### config.mk
export PLATFORM = ihp-sg13g2
export DESIGN_NAME = body_scan_scheduler
export DESIGN_NICKNAME = d
export VERILOG_FILES = /design/src/rtl/body_scan_scheduler_pkg.sv /design/src/rtl/body_scan_scheduler_frame_tick_gen.sv /design/src/rtl/body_scan_scheduler.sv
export SDC_FILE = /design/constraint.sdc
export NUM_CORES = 2
export LEC_CHECK = 0
export ABC_CLOCK_PERIOD_IN_PS = 2400
export BUFFER_PORTS_ARGS = -buffer_cell sg13g2_buf_4
export CAP_MARGIN = 10
export CORE_ASPECT_RATIO = 1.5
export CORE_MARGIN = 20
export CORE_UTILIZATION = 40
export CTS_BUF_LIST = sg13g2_buf_4
export CTS_CLUSTER_SIZE = 5
export DETAILED_ROUTE_END_ITERATION = 8
export GPL_TIMING_DRIVEN = 0
export MAX_ROUTING_LAYER = Metal4
export SLEW_MARGIN = 20
export SYNTH_ARGS = -nofsm -noshare
export SYNTH_HDL_FRONTEND = slang
export SYNTH_SLANG_ARGS = --single-unit
### constraint.sdc
create_clock -name lcd_screen_dclk -period 2.4 [get_ports lcd_screen_dclk]
set_input_delay 0 -clock lcd_screen_dclk [delete_from_list [all_inputs] [get_ports lcd_screen_dclk]]
set_output_delay 0 -clock lcd_screen_dclk [all_outputs]
set_load 0.01 [all_outputs]
### src/rtl/body_scan_scheduler_pkg.sv
// Shared point/frame definitions for the snake body scan path and the pixel renderer.
// Holds point packing, LCD frame geometry defaults and the scan FSM state type.
package body_scan_scheduler_pkg;

    localparam int POINT_COORD_W  = 16;
    localparam int FRAME_H_PERIOD = 525;
    localparam int FRAME_V_PERIOD = 288;

    // x lives in the MSBs so a packed point_t matches the body array word layout
    typedef struct packed {
        logic [POINT_COORD_W-1:0] x;
        logic [POINT_COORD_W-1:0] y;
    } point_t;

    typedef enum logic [1:0] {
        IDLE   = 2'd0,
        LOAD   = 2'd1,
        COMMIT = 2'd2
    } scan_state_t;

    function automatic point_t make_point(input logic [POINT_COORD_W-1:0] x,
                                          input logic [POINT_COORD_W-1:0] y);
        point_t p;
        p.x = x;
        p.y = y;
        return p;
    endfunction

endpackage

### src/rtl/body_scan_scheduler_frame_tick_gen.sv
// Free-running pixel counter over one LCD frame with a registered one-cycle
// frame_tick asserted while the count sits on the last pixel of the frame.
module body_scan_scheduler_frame_tick_gen
    import body_scan_scheduler_pkg::*;
#(
    parameter int H_PERIOD = FRAME_H_PERIOD,
    parameter int V_PERIOD = FRAME_V_PERIOD
) (
    input  logic lcd_screen_dclk,
    input  logic reset_n,
    output logic o_frame_tick
);

    localparam int FRAME_LEN = H_PERIOD * V_PERIOD;
    localparam int CNT_W     = $clog2(FRAME_LEN);
    localparam logic [CNT_W-1:0] CNT_LAST     = CNT_W'(FRAME_LEN - 1);
    localparam logic [CNT_W-1:0] CNT_PRE_LAST = CNT_W'(FRAME_LEN - 2);

    logic [CNT_W-1:0] r_count;
    logic             r_tick;

    // Pixel counter; tick is raised one edge early so it is high exactly at the last count.
    always_ff @(posedge lcd_screen_dclk or negedge reset_n) begin
        if (!reset_n) begin
            r_count <= '0;
            r_tick  <= 1'b0;
        end else begin
            if (r_count == CNT_LAST) begin
                r_count <= '0;
            end else begin
                r_count <= r_count + CNT_W'(1);
            end
            r_tick <= (r_count == CNT_PRE_LAST);
        end
    end

    assign o_frame_tick = r_tick;

endmodule

### src/rtl/body_scan_scheduler.sv
// Streams a WINDOW-point slice of the snake body into a double-buffered window,
// one slice per LCD frame. Optional macro: BODY_SCAN_WRAP_EN (wrap short tails).
module body_scan_scheduler
    import body_scan_scheduler_pkg::*;
#(
    parameter int WINDOW   = 32,
    parameter int IDX_W    = 16,
    parameter int COORD_W  = POINT_COORD_W,
    parameter int H_PERIOD = FRAME_H_PERIOD,
    parameter int V_PERIOD = FRAME_V_PERIOD
) (
    input  logic                        lcd_screen_dclk,
    input  logic                        reset_n,
    input  logic [IDX_W-1:0]            snake_length,
    output logic [IDX_W-1:0]            seg_rd_idx,
    output logic                        seg_rd_en,
    input  logic [2*COORD_W-1:0]        seg_rd_data,
    output logic [WINDOW*2*COORD_W-1:0] window_points,
    output logic [WINDOW-1:0]           window_valid,
    output logic                        frame_tick,
    output logic                        loading
);

    localparam int PT_W = 2 * COORD_W;
    localparam int K_W  = $clog2(WINDOW);
    localparam int IW   = IDX_W + 1;
    localparam logic [IW-1:0]  ONE_IW = IW'(1);
    localparam logic [IW-1:0]  WIN_IW = IW'(WINDOW);
    localparam logic [K_W-1:0] K_LAST = K_W'(WINDOW - 1);

    if ((WINDOW < 2) || (WINDOW > 64) || ((WINDOW & (WINDOW - 1)) != 0)) begin : g_bad_window
        $error("body_scan_scheduler: WINDOW must be a power of two in 2..64");
    end
    if ((WINDOW + 2) >= (H_PERIOD * V_PERIOD)) begin : g_bad_frame
        $error("body_scan_scheduler: a load must finish within one frame");
    end

    // Index math runs one bit wider so base+WINDOW cannot wrap.
    function automatic logic [IW-1:0] advance_base(input logic [IW-1:0] base,
                                                   input logic [IW-1:0] len);
        logic [IW-1:0] w_res;
        if (len <= ONE_IW) begin
            w_res = ONE_IW;
        end else if ((base + WIN_IW) >= len) begin
            w_res = ONE_IW;
        end else begin
            w_res = base + WIN_IW;
        end
        return w_res;
    endfunction

    scan_state_t r_state, w_state_next;
    logic [IW-1:0]  r_len, w_len_next;
    logic [IW-1:0]  r_base, w_base_next;
    logic [IW-1:0]  r_idx, w_idx_next;
    logic [K_W-1:0] r_k, w_k_next;
    logic           w_issue, w_shadow_clr, w_commit;
    logic           r_rd_en, r_cap_en, r_loading;
    logic [IDX_W-1:0] r_rd_idx;
    logic [K_W-1:0]   r_cap_slot;
    logic [WINDOW*PT_W-1:0] r_shadow_pts, w_shadow_pts, r_win_pts;
    logic [WINDOW-1:0]      r_shadow_vld, w_shadow_vld, r_win_vld;
    logic                   w_frame_tick;

    body_scan_scheduler_frame_tick_gen #(
        .H_PERIOD (H_PERIOD),
        .V_PERIOD (V_PERIOD)
    ) u_frame_tick_gen (
        .lcd_screen_dclk (lcd_screen_dclk),
        .reset_n         (reset_n),
        .o_frame_tick    (w_frame_tick)
    );

    // Scan FSM next-state: a slot is presented on every cycle the next state is LOAD.
    always_comb begin
        w_state_next = r_state;
        w_len_next   = r_len;
        w_base_next  = r_base;
        w_k_next     = r_k;
        w_idx_next   = r_idx;
        w_issue      = 1'b0;
        w_shadow_clr = 1'b0;
        w_commit     = 1'b0;
        case (r_state)
            IDLE: begin
                if (w_frame_tick) begin
                    w_state_next = LOAD;
                    w_len_next   = {1'b0, snake_length};
                    w_base_next  = advance_base(r_base, w_len_next);
                    w_k_next     = '0;
                    w_idx_next   = w_base_next;
                    w_shadow_clr = 1'b1;
                end else begin
                    w_state_next = IDLE;
                end
            end
            LOAD: begin
                if (r_k == K_LAST) begin
                    w_state_next = COMMIT;
                end else begin
                    w_k_next = r_k + K_W'(1);
`ifdef BODY_SCAN_WRAP_EN
                    w_idx_next = ((r_idx + ONE_IW) == r_len) ? ONE_IW : (r_idx + ONE_IW);
`else
                    w_idx_next = r_idx + ONE_IW;
`endif
                end
            end
            COMMIT: begin
                w_state_next = IDLE;
                w_commit     = 1'b1;
            end
            default: begin
                w_state_next = IDLE;
            end
        endcase
        if (w_state_next == LOAD) begin
`ifdef BODY_SCAN_WRAP_EN
            w_issue = (w_len_next > ONE_IW);
`else
            w_issue = (w_idx_next < w_len_next);
`endif
        end else begin
            w_issue = 1'b0;
        end
    end

    // Scan control, read port and capture pipeline registers.
    always_ff @(posedge lcd_screen_dclk or negedge reset_n) begin
        if (!reset_n) begin
            r_state    <= IDLE;
            r_len      <= '0;
            r_base     <= ONE_IW;
            r_idx      <= '0;
            r_k        <= '0;
            r_rd_en    <= 1'b0;
            r_rd_idx   <= '0;
            r_cap_en   <= 1'b0;
            r_cap_slot <= '0;
            r_loading  <= 1'b0;
        end else begin
            r_state    <= w_state_next;
            r_len      <= w_len_next;
            r_base     <= w_base_next;
            r_idx      <= w_idx_next;
            r_k        <= w_k_next;
            r_rd_en    <= w_issue;
            r_rd_idx   <= w_issue ? w_idx_next[IDX_W-1:0] : '0;
            r_cap_en   <= r_rd_en;
            r_cap_slot <= r_k;
            r_loading  <= (w_state_next != IDLE);
        end
    end

    // Shadow view including the read returning this cycle, so COMMIT sees the last slot.
    always_comb begin
        w_shadow_pts = r_shadow_pts;
        w_shadow_vld = r_shadow_vld;
        for (int i = 0; i < WINDOW; i++) begin
            if (r_cap_en && (r_cap_slot == K_W'(i))) begin
                w_shadow_pts[i*PT_W +: PT_W] = seg_rd_data;
                w_shadow_vld[i]              = 1'b1;
            end else begin
                w_shadow_vld[i] = r_shadow_vld[i];
            end
        end
    end

    // Shadow buffer fill and single-edge copy into the active window.
    always_ff @(posedge lcd_screen_dclk or negedge reset_n) begin
        if (!reset_n) begin
            r_shadow_pts <= '0;
            r_shadow_vld <= '0;
            r_win_pts    <= '0;
            r_win_vld    <= '0;
        end else begin
            if (w_shadow_clr) begin
                r_shadow_pts <= '0;
                r_shadow_vld <= '0;
            end else begin
                r_shadow_pts <= w_shadow_pts;
                r_shadow_vld <= w_shadow_vld;
            end
            if (w_commit) begin
                r_win_pts <= w_shadow_pts;
                r_win_vld <= w_shadow_vld;
            end else begin
                r_win_pts <= r_win_pts;
                r_win_vld <= r_win_vld;
            end
        end
    end

    assign seg_rd_idx    = r_rd_idx;
    assign seg_rd_en     = r_rd_en;
    assign window_points = r_win_pts;
    assign window_valid  = r_win_vld;
    assign frame_tick    = w_frame_tick;
    assign loading       = r_loading;

endmodule

==> metrics.txt <==
max cap viols=0; P per Cell Area=345 mW/mm²; grt ovf=0; post-synthesis cell count=6596; Synth Warn #=1; row count=208; critical path's most frequent cell=a221oi_1; gr busiest metal=Metal2; Leakage=14800 nW; Root Buffer=buf_4; vias in the first global route=65100; placed instance count=8518; grt Metal3 use=0.213; DP Wirelength=403000 µm; die outline area=0.469 mm²; critical path, cell by cell=buf_8 -> buf_16 -> nand4_1 -> buf_4 -> nor2_2 -> o21ai_1 -> a221oi_1 -> nor2_1 -> a221oi_1 -> buf_2 -> buf_1 -> nor2_2 -> a221oi_1 -> nand3b_1 -> a221oi_1 -> o21ai_1 -> buf_4 -> a221oi_1; VDD IR max=4.69 mV; clock transition at the registers of the reported paths=0.04 ns; worst setup margin=-0.470 ns; Die W=566 µm; clk_skew=0.0386 ns; cell taking the most area after synthesis=dfrbpq_1; top-count cell post-synth=dfrbpq_1; CTS tree=done; GRT Util Overall=0.184; routing usage on Metal4=0.00672; post-route cell area=0.198 mm²; Hold Fails Final Rpt=0; first-pass GRT wire length=673000 µm; Mapped Area=0.166 mm²; mean post-synth cell area=25.2 µm²; Final GP Congestion=0.770; Post-synth top flop=dfrbpq_1; Max Fclk=348 MHz; worst path arrival time=3.37 ns; top post-synthesis cells by area=dfrbpq_1 (65%), mux2_1 (23%), and2_1 (5.7%); outcome=complete, but fails checks; DR vias/cell=6.69; die height=829 µm; Area after DPL=0.188 mm²; Seq/Total Area, Yosys=0.653; hold_ws=0.137 ns; GR Util Metal2=0.325; Max clock buf depth=4; Area Growth Syn to Fin=19.3%; Routed WL=504000 µm; crit path from=r_base[7]; Hold Path Class=input pin to flip-flop; startpoint types=flip-flop; Final setup viols=18; crit path time final=2.87 ns; fin cells=9208; PnR Total Power=68.3 mW; Starting Density=0.402; Hold Path Origin=seg_rd_data[2]; crit path max-delay cell type=a221oi_1; count of final max-slew check failures=0; worst r2r src=r_base[7]; CP Buf/Inv Count=6; crit-path max cell delay=0.26 ns; Final period util=1.20; IO Count=1125; WL/cell=54.8 µm; syn nets=6646; top post-synthesis cells by count=dfrbpq_1 (2212), mux2_1 (2067), and2_1 (1038); Initial DRC Count=4046; TritonCTS buffer count=519; core region area=0.413 mm²; synthesis-stage register bit count=2212; TAP cells=0; initial antenna violation count=31; post-synth top area share=0.653; clock sink total=2212; worst-skew pair later-pin latency=0.71 ns; synth unique cells=35; slew margin rel.=0.724; setup TNS=-7.06 ns; unrepaired setup endpoints after global routing=yes; measured slew at the worst slew-check pin=0.691 ns; crit end category=flip-flop; count of input and output buffers=1081; max-fanout violation count=4; failing checks=max-fanout violations, negative setup slack; family with the most delay on the worst path=compound AO/OA/AOI/OAI gates; Crit Path Class=flip-flop to flip-flop; DRC=0; pin count of the biggest net entering global routing=9; H-tree levels=6; share of layout cells above drive strength 1=0.200; via count=61600; Worst Path Max Fanout=6; Final ANT Viol Nets=0; final net count=9218; WP data required=2.90 ns; drt first pass iters=5
layout by cell type (no fill, tap or decap), types with 9 or more instances in the layout:
master            n
buf_1          1342
a21oi_2          12
nand2b_1         20
nor2b_1          28
xor2_1           12
a221oi_1         15
nand4_1          17
nor3_1           12
inv_1            60
and2_1         1037
a21oi_1          67
mux2_1         2067
a22oi_1          19
buf_2           123
nand3_1          31
dlygate4sd3_1    69
nor2_1          153
nand2_1          61
buf_4          1639
nor2_2            9
xnor2_1          21
o21ai_1          71
dfrbpq_1       2205
antennanp        27
buf_8            15
logic make-up after synthesis:
logic type | after synthesis | share of synthesized area
buf+inv | 673 | 0.0307
xor+xnor | 33 | 0.00289
simple gates | 1422 | 0.0766
mux | 2067 | 0.226
compound gates | 189 | 0.0111
flops | 2212 | 0.653
stage by stage:
step	util	setup slack, ns
final	0.479	-0.470
after global routing	0.479	-0.617
after CTS	0.477	-0.367
after detailed placement	0.454	-1.29
after global placement	0.440	-14.40
after floorplan	-	0.0909
final cells by class:
class / count / area [µm²]
Buffer: 608 / 4830
Inverter: 51 / 278
Multi-Input combinational cell: 3711 / 52700
Sequential cell: 2212 / 108000
Fill cell: 22500 / 215000
Timing Repair Buffer: 2065 / 24000
Antenna cell: 27 / 147
Clock inverter: 13 / 81.6
Clock buffer: 521 / 7560
where the power goes:
| part | internal, mW | total, mW | switching (mW) |
|---|---|---|---|
| logic | 0.261 | 1.46 | 1.20 |
| clock network | 7.95 | 17.1 | 9.19 |
| registers | 49.7 | 49.7 | 0.00369 |
| total | 57.9 | 68.3 | 10.4 |
registers in the layout, indices dropped and copies added (netlist names), 2 cells and up:
name	cells
seg_rd_idx	16
r_k	5
r_base	16
r_shadow_pts	1024
r_idx	17
u_frame_tick_gen.r_count	18
r_shadow_vld	32
window_valid	32
r_cap_slot	5
window_points	1024
r_state	2
r_len	17
per-layer routing:
layer   routed length [µm]  part of all wire
Metal5                   0                 0
Metal4               17100             0.034
Metal3              225000              0.45
Metal2              263000              0.52
path summary, 6_finish.rpt:
check / end / slack [ns] / cells after the start
worst min-delay path: r_shadow_pts[2] / 0.14 / 4
min in group asynchronous: window_valid[14] / 0.42 / 4
worst max-delay path: seg_rd_idx[6] / -0.47 / 18
worst max register to register: seg_rd_idx[6] / -0.47 / 18
worst min register to register: r_cap_slot[0] / 0.19 / 0
max in group asynchronous: r_shadow_pts[737] / 0.62 / 9
tightest hold or removal path, cell delays in order:
cell	delay, ns
dlygate4sd3_1	0.40
buf_1	0.16
mux2_1	0.17
and2_1	0.08
repair_timing:
| action | CTS | global route |
|---|---|---|
| endpoints found under the hold margin | 246 | 4 |
| endpoints found under the setup margin | 1615 | 1104 |
| hold buffers | 65 | 4 |
| pin swaps | 34 | 38 |
| setup buffers | 45 | 33 |
| gates resized for setup | 156 | 86 |
No activity file was read; power rests on OpenSTA's default activity.
